## src/rtl/addsub_pkg.sv

```systemverilog
// Shared types for the pipelined adder/subtractor.
package addsub_pkg;

    typedef enum logic {
        OP_ADD = 1'b0,
        OP_SUB = 1'b1
    } op_e;

    // Control payload that travels alongside each pipeline stage.
    typedef struct packed {
        logic valid;
        logic sign_a;  // sign of operand a
        logic sign_b;  // sign of effective operand b' (inverted for subtract)
    } stage_ctl_t;

    // Signed overflow: operands agree in sign but the result does not.
    function automatic logic signed_ovf(input logic sa, input logic sb, input logic sr);
        return (sa == sb) && (sr != sa);
    endfunction

endpackage

```

## src/rtl/pipe_addsub_if.sv

```systemverilog
// Operand/result handshake bundle for pipe_addsub.
interface pipe_addsub_if #(
    parameter int unsigned WIDTH = 8
);
    logic             in_valid;
    logic             in_ready;
    logic [WIDTH-1:0] in_a;
    logic [WIDTH-1:0] in_b;
    logic             in_sub;
    logic             out_valid;
    logic             out_ready;
    logic [WIDTH-1:0] out_sum;
    logic             out_carry;
    logic             out_ovf;
    logic             out_zero;

    // Producer/consumer side.
    modport master (
        output in_valid, in_a, in_b, in_sub, out_ready,
        input  in_ready, out_valid, out_sum, out_carry, out_ovf, out_zero
    );

    // Adder side.
    modport slave (
        input  in_valid, in_a, in_b, in_sub, out_ready,
        output in_ready, out_valid, out_sum, out_carry, out_ovf, out_zero
    );
endinterface

```

## src/rtl/addsub_stage.sv

```systemverilog
// One CHUNK-bit registered adder slice with carry in/out and a hold enable.
module addsub_stage #(
    parameter int unsigned CHUNK = 4
) (
    input  logic             clk,
    input  logic             rst_n,
    input  logic             i_en,
    input  logic [CHUNK-1:0] i_a,
    input  logic [CHUNK-1:0] i_b,
    input  logic             i_cin,
    output logic [CHUNK-1:0] o_sum,
    output logic             o_cout
);
    logic [CHUNK:0] w_total;
    logic [CHUNK:0] r_total;

    assign w_total = {1'b0, i_a} + {1'b0, i_b} + (CHUNK + 1)'(i_cin);

    // Capture the slice sum and carry when the pipeline advances.
    always_ff @(posedge clk or negedge rst_n) begin
        if (!rst_n) begin
            r_total <= '0;
        end else if (i_en) begin
            r_total <= w_total;
        end
    end

    assign o_sum  = r_total[CHUNK-1:0];
    assign o_cout = r_total[CHUNK];

endmodule

```

## src/rtl/pipe_addsub.sv

```systemverilog
// Pipelined WIDTH-bit adder/subtractor, CHUNK bits per stage, global stall.
// Optional macro PIPE_ADDSUB_SAT_EN: saturate out_sum on signed overflow.
module pipe_addsub
    import addsub_pkg::*;
#(
    parameter int unsigned WIDTH = 8,
    parameter int unsigned CHUNK = 4
) (
    input logic          clk,
    input logic          rst_n,
    pipe_addsub_if.slave bus
);
    localparam int unsigned STAGES = WIDTH / CHUNK;

    if ((CHUNK > WIDTH) || ((WIDTH % CHUNK) != 0)) begin : g_bad_cfg
        $error("pipe_addsub: WIDTH must be a multiple of CHUNK and CHUNK <= WIDTH");
    end

    op_e              w_op;
    logic             w_adv;
    // Index k is the input side of stage k; index STAGES is the pipeline output.
    logic [WIDTH-1:0] w_x   [STAGES];
    logic [WIDTH-1:0] w_y   [STAGES];
    logic [WIDTH-1:0] w_r   [STAGES+1];
    logic             w_c   [STAGES+1];
    stage_ctl_t       w_ctl [STAGES+1];

    logic [WIDTH-1:0] w_raw;
    logic [WIDTH-1:0] w_sum;
    logic             w_ovf;
    stage_ctl_t       w_out_ctl;

    assign w_op  = op_e'(bus.in_sub);
    // A single advance signal: every stage moves or every stage holds.
    assign w_adv = !w_ctl[STAGES].valid || bus.out_ready;

    assign w_x[0]   = bus.in_a;
    assign w_y[0]   = (w_op == OP_SUB) ? ~bus.in_b : bus.in_b;
    assign w_c[0]   = (w_op == OP_SUB);
    assign w_r[0]   = '0;
    assign w_ctl[0] = '{valid: bus.in_valid, sign_a: bus.in_a[WIDTH-1],
                        sign_b: w_y[0][WIDTH-1]};

    for (genvar k = 0; k < STAGES; k++) begin : g_stage
        logic [CHUNK-1:0] w_s;
        logic             w_co;
        logic [WIDTH-1:0] r_res;
        stage_ctl_t       r_ctl;

        addsub_stage #(
            .CHUNK (CHUNK)
        ) u_slice (
            .clk    (clk),
            .rst_n  (rst_n),
            .i_en   (w_adv),
            .i_a    (w_x[k][CHUNK-1:0]),
            .i_b    (w_y[k][CHUNK-1:0]),
            .i_cin  (w_c[k]),
            .o_sum  (w_s),
            .o_cout (w_co)
        );

        // Carry already-computed low result bits and the control payload forward.
        always_ff @(posedge clk or negedge rst_n) begin
            if (!rst_n) begin
                r_res <= '0;
                r_ctl <= '0;
            end else if (w_adv) begin
                r_res <= w_r[k];
                r_ctl <= w_ctl[k];
            end
        end

        assign w_r[k+1]   = r_res | (WIDTH'(w_s) << (k * CHUNK));
        assign w_c[k+1]   = w_co;
        assign w_ctl[k+1] = r_ctl;

        if (k < STAGES - 1) begin : g_fwd
            logic [WIDTH-1:0] r_x;
            logic [WIDTH-1:0] r_y;

            // Shift the unprocessed operand bits down so the next slice sees them at bit 0.
            always_ff @(posedge clk or negedge rst_n) begin
                if (!rst_n) begin
                    r_x <= '0;
                    r_y <= '0;
                end else if (w_adv) begin
                    r_x <= w_x[k] >> CHUNK;
                    r_y <= w_y[k] >> CHUNK;
                end
            end

            assign w_x[k+1] = r_x;
            assign w_y[k+1] = r_y;
        end
    end

    if (STAGES > 1) begin : g_sink
        // The last slice only consumes the low chunk of its operand inputs.
        logic w_unused_hi;
        assign w_unused_hi = ^{w_x[STAGES-1][WIDTH-1:CHUNK], w_y[STAGES-1][WIDTH-1:CHUNK]};
    end

    assign w_out_ctl = w_ctl[STAGES];
    assign w_raw     = w_r[STAGES];
    assign w_ovf     = signed_ovf(w_out_ctl.sign_a, w_out_ctl.sign_b, w_raw[WIDTH-1]);

`ifdef PIPE_ADDSUB_SAT_EN
    // Clamp toward the operands' common sign on overflow.
    always_comb begin
        w_sum = w_raw;
        if (w_ovf) begin
            w_sum = w_out_ctl.sign_a ? {1'b1, {(WIDTH-1){1'b0}}} : {1'b0, {(WIDTH-1){1'b1}}};
        end
    end
`else
    assign w_sum = w_raw;
`endif

    assign bus.in_ready  = w_adv;
    assign bus.out_valid = w_out_ctl.valid;
    assign bus.out_sum   = w_sum;
    assign bus.out_carry = w_c[STAGES];
    assign bus.out_ovf   = w_ovf;
    // Gated by valid so the flag reads 0 out of reset.
    assign bus.out_zero  = w_out_ctl.valid && (w_sum == '0);

endmodule

```

## src/flat_wrapper.sv

```systemverilog
// flat-port wrapper written by rule: the top's interface ports become plain ports
module pipe_addsub_flat import addsub_pkg::*;
#(
    parameter int unsigned WIDTH = 8,
    parameter int unsigned CHUNK = 4
)
  (clk, rst_n, bus_in_valid, bus_in_a, bus_in_b, bus_in_sub, bus_out_ready, bus_in_ready, bus_out_valid, bus_out_sum, bus_out_carry, bus_out_ovf, bus_out_zero);
  pipe_addsub_if #(.WIDTH(WIDTH)) bus_i ();
  input logic clk;
  input logic rst_n;
  input wire logic [$bits(bus_i.in_valid)-1:0] bus_in_valid;
  input wire logic [$bits(bus_i.in_a)-1:0] bus_in_a;
  input wire logic [$bits(bus_i.in_b)-1:0] bus_in_b;
  input wire logic [$bits(bus_i.in_sub)-1:0] bus_in_sub;
  input wire logic [$bits(bus_i.out_ready)-1:0] bus_out_ready;
  output wire logic [$bits(bus_i.in_ready)-1:0] bus_in_ready;
  output wire logic [$bits(bus_i.out_valid)-1:0] bus_out_valid;
  output wire logic [$bits(bus_i.out_sum)-1:0] bus_out_sum;
  output wire logic [$bits(bus_i.out_carry)-1:0] bus_out_carry;
  output wire logic [$bits(bus_i.out_ovf)-1:0] bus_out_ovf;
  output wire logic [$bits(bus_i.out_zero)-1:0] bus_out_zero;
  assign bus_i.in_valid = bus_in_valid;
  assign bus_i.in_a = bus_in_a;
  assign bus_i.in_b = bus_in_b;
  assign bus_i.in_sub = bus_in_sub;
  assign bus_i.out_ready = bus_out_ready;
  assign bus_in_ready = bus_i.in_ready;
  assign bus_out_valid = bus_i.out_valid;
  assign bus_out_sum = bus_i.out_sum;
  assign bus_out_carry = bus_i.out_carry;
  assign bus_out_ovf = bus_i.out_ovf;
  assign bus_out_zero = bus_i.out_zero;
  pipe_addsub #(.WIDTH(WIDTH), .CHUNK(CHUNK)) u_core (.clk(clk), .rst_n(rst_n), .bus(bus_i));
endmodule
```

## config.mk

```make
export PLATFORM = asap7
export DESIGN_NAME = pipe_addsub_flat
export DESIGN_NICKNAME = d
export VERILOG_FILES = /design/src/rtl/addsub_pkg.sv /design/src/rtl/pipe_addsub_if.sv /design/src/rtl/addsub_stage.sv /design/src/rtl/pipe_addsub.sv /design/src/flat_wrapper.sv
export SDC_FILE = /design/constraint.sdc
export NUM_CORES = 1
export LEC_CHECK = 0
export BUFFER_PORTS_ARGS = -buffer_cell BUFx2_ASAP7_75t_R
export CELL_PAD_IN_SITES_DETAIL_PLACEMENT = 0
export CELL_PAD_IN_SITES_GLOBAL_PLACEMENT = 2
export CORE_UTILIZATION = 33
export CORNER = TC
export CTS_CLUSTER_SIZE = 16
export DETAILED_ROUTE_END_ITERATION = 16
export GPL_TIMING_DRIVEN = 1
export PLACE_DENSITY = 0.79
export SYNTH_ARGS = -nofsm -noshare
export SYNTH_HDL_FRONTEND = slang
export SYNTH_SLANG_ARGS = --single-unit
```

## constraint.sdc

```tcl
# times in ps, capacitances in fF
create_clock -name clk -period 255 [get_ports clk]
set_input_delay 51 -clock clk [delete_from_list [all_inputs] [get_ports clk]]
set_output_delay 51 -clock clk [all_outputs]
set_load 2 [all_outputs]
```

==> impl_metrics.py, run 1 <==
metrics = {
    "status": {
        "status": "complete, but fails checks",
        "violations": "negative setup slack",
    },
    "detailed_routing": {
        "routedWlPerCell_um": 1.33,
        "drt_iter0_drc": 10,
        "avgViaCountPerCell": 5.14,
        "vias": 1455,
        "detail-route-antenna-nets": 0,
        "totalWireLength_um": 376,
        "firstDrtPassIters": 3,
        "drc_errors": 0,
    },
    "power_and_ir_drop": {
        "power.share.combinational_pct": 46.9,
        "seq_power_share_pct": 41.7,
        "switchingPower_uw": 142,
        "power.density_mw_per_mm2": 14100,
        "p_int_uw": 264,
        "sw_frac_of_total_pct": 34.9,
        "p_clk_share_pct": 11.4,
        "p_total_uw": 406,
        "cellLeakagePower_uw": 0.0185,
        "peakVddDrop_v": 0.00268,
    },
    "synthesis": {
        "synthDistinctLibCells": 26,
        "yosys_register_bits": 26,
        "seq_area_frac_synth_pct": 45.0,
        "yosys-top-cells-area": "DFFASRHQNx1, XOR2x2, AO21x1",
        "ys_async_sr_fraction_pct": 100,
        "ys_warn_count": 1,
        "syn-cell-area_sq_um": 21.9,
        "synthCells": 150,
        "ys.flop_type": "DFFASRHQNx1",
        "synth_top_area_share_pct": 45.0,
        "synth.largest_area_cell": "DFFASRHQNx1",
        "syn_area_per_cell_sq_um": 0.146,
    },
    "clock_network": {
        "cts_made_buffers": 3,
        "clock-sinks": 26,
        "cts_tree": "built",
        "clock_latency_ps": 50,
        "clkSlewWorstSetupHoldPaths_ps": 42,
        "h-tree-depth": 1,
        "cts_hold_buf": 0,
        "cts_root_buffer": "BUFx2",
        "cts_buffer_depth": 2,
    },
    "grt": {
        "use_m3_pct": 9.01,
        "track_usage_pct": 4.71,
        "grt_pass1_vias": 1446,
        "grt_max_degree": 27,
        "grt-ovfl-total": 0,
        "grtUsagem4_pct": 1.50,
        "gr-max-usage-layer": "M2",
        "grt_pass1_wl_um": 613,
        "grtUsagem2_pct": 10.3,
    },
    "sta": {
        "setup_viol": 4,
        "setup_tns_ps": -51.2,
        "hold_violations": 0,
        "worst_slack_ps": -21.6,
        "drv_slew": 0,
        "final.period_utilization_pct": 108,
        "worstMarginPinSlew_ps": 114,
        "fin_worst_skew_ps": 5.59,
        "fmax_ghz": 3.62,
        "max_slew_margin_pct": 64.3,
        "rsz0062_at_grt": "yes",
        "post-route-min-period_ps": 277,
    },
    "floorplan": {
        "die-height_um": 10.1,
        "dieWidth_um": 10.1,
        "io_pins": 34,
        "core_area_sq_um": 63.4,
        "die_area_sq_um": 103,
        "start_util_pct": 34.5,
        "num_rows": 29,
    },
    "worst_setup_path": {
        "crit_path_end_kind": "register",
        "worstPathCellList": "INVx2 > FAx1 > MAJx2 > MAJx2 > INVx2 > FAx1 > NAND2x1 > OA21x2",
        "arrival_ps": 316,
        "crit_type": "register to register",
        "start_kind": "register",
        "crit_required_ps": 294,
        "max_stage_delay_ps": 67,
        "reg2reg_slack_ps": -22,
        "crit_path_max_fanout": 2,
        "cpMaxStageDelayCell": "DFFASRHQNx1",
    },
    "layout": {
        "fin_area_sq_um": 28.8,
        "diodes": 0,
        "final_cell_mix": "BUFx2, DFFASRHQNx1, TIEHIx1",
        "nNetsFinal": 252,
        "nFillCells": 384,
        "syn_to_final_growth_pct": 31.5,
        "layout_commonest_cell": "BUFx2",
        "drive_gt1_share_pct": 44.9,
    },
    "placement": {
        "place_area_sq_um": 27.6,
        "gp_congestion": 0.510,
        "hpwl_um": 292,
        "port_buffers": 33,
    },
    "flow_run": {
        "cap_violations": 0,
    },
    "hold_path": {
        "worstHoldPathType": "input pin to async pin",
    },
}
timing repair:
item,CTS,global route
cloned,0,1
resized for setup,4,3
endpoints found under the setup margin,6,6
setup buffers,2,6
pin swaps,3,6
sequential cells by signal, indices dropped and copies added (netlist names):
| register | flops |
|---|---|
| u_core.g_stage.g_fwd.r_y | 3 |
| u_core.g_stage.r_ctl | 5 |
| u_core.g_stage.g_fwd.r_x | 3 |
| u_core.bus.out_valid | 1 |
| u_core.g_stage.r_res | 4 |
| u_core.g_stage.u_slice.r_total | 10 |
final cells by class:
type,instances,area [sq um],area share (%)
inverter,22,1.04,3.59
timing repair buffer,53,4.39,15.2
clock buffer,3,0.219,0.759
sequential,26,9.86,34.2
multi-input combinational,95,10.5,36.4
tap,58,1.69,5.87
tie,26,1.14,3.95
worst max-delay path, delay by kind of cell (launching register included):
| family | cells | cell delay (ps) |
|---|---|---|
| compound gates | 1 | 22 |
| fa+ha+maj | 4 | 134 |
| buf+inv | 2 | 25 |
| flops | 1 | 67 |
| simple gates | 1 | 16 |
logic make-up (layout without fill, tap and decap cells):
logic type | Yosys count | after routing | share of synthesized area [%]
other | 1 | 26 | 0.200
AND/OR/NAND/NOR | 41 | 41 | 16.8
buffers and inverters | 28 | 78 | 6.99
flip-flops | 26 | 26 | 45.0
adder cells (fa/ha/maj) | 8 | 8 | 6.13
AO/OA/AOI/OAI | 33 | 33 | 15.2
XOR/XNOR | 13 | 13 | 9.59
through the flow:
| stage | util, % | instances | hold slack (ps) | setup WS [ps] |
|---|---|---|---|---|
| 6_report | 45.4 | 283 | 10.4 | -21.6 |
| 5_1_grt | 45.4 | 283 | 10.9 | -30.0 |
| 4_1_cts | 44.2 | 276 | 11.8 | -22.9 |
| 3_5_place_dp | 43.5 | 271 | 57.0 | -22.6 |
| 3_3_place_gp | 43.5 | 271 | 57.0 | -19.9 |
| 2_1_floorplan | - | 175 | 29.8 | -24.3 |
layer usage:
| layer | share of wire, % | routed length, um |
|---|---|---|
| M2 | 39 | 146 |
| M3 | 47 | 178 |
| M4 | 8.5 | 32 |
| M5 | 4.8 | 18 |
| M6 | 0 | 0 |
| M7 | 0 | 0 |
synth_stat cells (2+ instances only):
cell / instances
AND2x2: 9
AOI21x1: 2
DFFASRHQNx1: 26
MAJx2: 4
XNOR2x2: 3
XOR2x2: 9
BUFx2: 3
AND4x1: 2
INVx1: 22
NOR2x1: 11
OR3x1: 2
OA211x2: 2
AO21x1: 16
OA21x2: 11
NAND2x1: 11
AND3x1: 4
FAx1: 4
path summary, 6_finish.rpt:
| path | depth (start not counted) | start | end |
|---|---|---|---|
| worst max-delay path | 8 | u_core.g_stage[0].u_slice.r_total[4] | u_core.g_stage[1].u_slice.r_total[3] |
| worst min-delay path | 1 | rst_n | u_core.bus.out_valid |
| worst max register to register | 8 | u_core.g_stage[0].u_slice.r_total[4] | u_core.g_stage[1].u_slice.r_total[3] |
| worst min register to register | 1 | u_core.g_stage[0].r_ctl[2] | u_core.bus.out_valid |
| max in group asynchronous | 1 | rst_n | u_core.g_stage[0].u_slice.r_total[3] |
| min in group clk | 2 | bus_in_a[7] | u_core.g_stage[0].r_ctl[1] |
power groups by stage:
stage / Combinational, uW / Clock [uW] / Sequential (uW)
detailed placement: 179 / 0 / 173
global route: 201 / 49.9 / 171
global placement: 179 / 0 / 172
floorplan: 132 / 0 / 171
finish: 190 / 46.4 / 169
CTS: 184 / 47.5 / 169
(Power assumes the default switching activity.)
==> run 2: changes to the inputs <==
--- a/config.mk
+++ b/config.mk
@@ -14,6 +14,8 @@
 export DETAILED_ROUTE_END_ITERATION = 16
 export GPL_TIMING_DRIVEN = 1
 export PLACE_DENSITY = 0.79
+export REMOVE_ABC_BUFFERS = 1
+export SKIP_CTS_REPAIR_TIMING = 1
 export SYNTH_ARGS = -nofsm -noshare
 export SYNTH_HDL_FRONTEND = slang
 export SYNTH_SLANG_ARGS = --single-unit
==> impl_metrics.py, run 2 (same netlist as run 1, synthesis figures left out) <==
metrics = {
    "status": {
        "status": "complete, but fails checks",
        "violations": "negative setup slack",
    },
    "detailed_routing": {
        "totalWireLength_um": 363,
        "routedWlPerCell_um": 1.28,
        "avgViaCountPerCell": 5.17,
        "drc_errors": 0,
        "firstDrtPassIters": 3,
        "detail-route-antenna-nets": 0,
        "drt_iter0_drc": 30,
        "vias": 1462,
    },
    "floorplan": {
        "die_area_sq_um": 103,
        "die-height_um": 10.1,
        "core_area_sq_um": 63.4,
        "dieWidth_um": 10.1,
        "io_pins": 34,
        "start_util_pct": 34.5,
        "num_rows": 29,
    },
    "placement": {
        "hpwl_um": 289,
        "port_buffers": 33,
        "dp_slack_ps": -27.9,
        "gp_congestion": 0.522,
    },
    "grt": {
        "grt_max_degree": 27,
        "grt-ovfl-total": 0,
        "track_usage_pct": 4.57,
        "grt_pass1_vias": 1434,
        "grt_pass1_wl_um": 608,
    },
    "sta": {
        "post-route-min-period_ps": 274,
        "max_slew_margin_pct": 63.5,
        "setup_tns_ps": -35.6,
        "fin_worst_skew_ps": 4.98,
        "fmax_ghz": 3.65,
        "setup_viol": 2,
        "drv_slew": 0,
        "worstMarginPinSlew_ps": 117,
        "hold_violations": 0,
        "final.period_utilization_pct": 107,
        "worst_slack_ps": -18.9,
        "rsz0062_at_grt": "yes",
    },
    "worst_setup_path": {
        "worst-path-buf-inv": 2,
        "start_kind": "register",
        "max_stage_delay_ps": 68,
        "crit_path_end_kind": "register",
        "cpMaxStageDelayCell": "DFFASRHQNx1",
        "crit_path_max_fanout": 2,
        "arrival_ps": 311,
        "crit_type": "register to register",
        "worstPathCellList": "INVx2 > FAx1 > MAJx2 > MAJx2 > INVx2 > FAx1 > NAND2x1 > OA21x2",
        "crit_required_ps": 292,
        "path_delay_family": "adder cells",
    },
    "clock_network": {
        "cts_tree": "built",
        "clock-sinks": 26,
        "cts_buffer_depth": 2,
        "cts_made_buffers": 3,
        "clkSlewWorstSetupHoldPaths_ps": 43,
        "h-tree-depth": 1,
        "cts_root_buffer": "BUFx2",
        "clock_latency_ps": 51,
    },
    "power_and_ir_drop": {
        "peakVddDrop_v": 0.00301,
        "power.density_mw_per_mm2": 14500,
        "cellLeakagePower_uw": 0.0183,
    },
    "layout": {
        "final_cell_mix": "BUFx2, DFFASRHQNx1, TIEHIx1",
        "nNetsFinal": 251,
        "drive_gt1_share_pct": 45.3,
        "reg_top3": "u_core.g_stage.u_slice.r_total (10), u_core.g_stage.r_ctl (5), u_core.g_stage.r_res (4)",
        "top_register": "u_core.g_stage.u_slice.r_total",
        "syn_to_final_growth_pct": 31.4,
        "largest_reg_flops": 10,
        "layout_commonest_cell": "BUFx2",
        "fin_util_pct": 45.4,
        "diodes": 0,
    },
    "flow_run": {
        "cap_violations": 0,
    },
    "hold_path": {
        "worstHoldPathType": "input pin to async pin",
    },
}
==> run 2: final cells by class <==
| class | count | area (sq um) |
|---|---|---|
| fill | 369 | 34.7 |
| multi-input combinational | 95 | 10.5 |
| sequential | 26 | 9.86 |
| timing repair buffer | 52 | 4.16 |
| tap | 58 | 1.69 |
| tie | 26 | 1.14 |
| inverter | 22 | 1.06 |
| clock buffer | 4 | 0.394 |
==> run 2: metrics by stage <==
stage               instance area [sq um]  std cells  power (uW)  hold WS, ps
CTS                                  28.1        277         412         10.9
global route                         28.8        283         434         10.1
detailed placement                   27.7        273         354         58.3
finish                               28.8        283         418         9.90
global placement                     27.7        273         353         58.6
floorplan                            22.4        169         300         29.8
==> run 2: worst paths after layout <==
check,from,end,slack [ps],cells past startpoint
worst max-delay path,u_core.g_stage[0].u_slice.r_total[4],u_core.g_stage[1].u_slice.r_total[3],-19,8
worst min-delay path,rst_n,u_core.g_stage[0].r_ctl[2],10,1
worst max register to register,u_core.g_stage[0].u_slice.r_total[4],u_core.g_stage[1].u_slice.r_total[3],-19,8
worst min register to register,u_core.g_stage[0].r_ctl[2],u_core.bus.out_valid,56,1
max in group asynchronous,rst_n,u_core.g_stage[0].g_fwd.r_y[2],216,1
min in group clk,bus_in_a[4],u_core.g_stage[0].g_fwd.r_x[0],12,2
==> run 2: power breakdown <==
| group | switching, uW | internal, uW |
|---|---|---|
| Clock | 36.0 | 25.4 |
| Combinational | 86.4 | 102 |
| Sequential | 20.6 | 148 |
| Total | 143 | 275 |
==> run 2: layer usage <==
metal	track usage [%]	routed length, um	vias to the layer above
M1	-	-	586
M2	10.4	150	816
M3	8.79	171	45
M4	1.34	25	15
M5	1.86	16	0
M6	0	0	0
M7	0	0	-
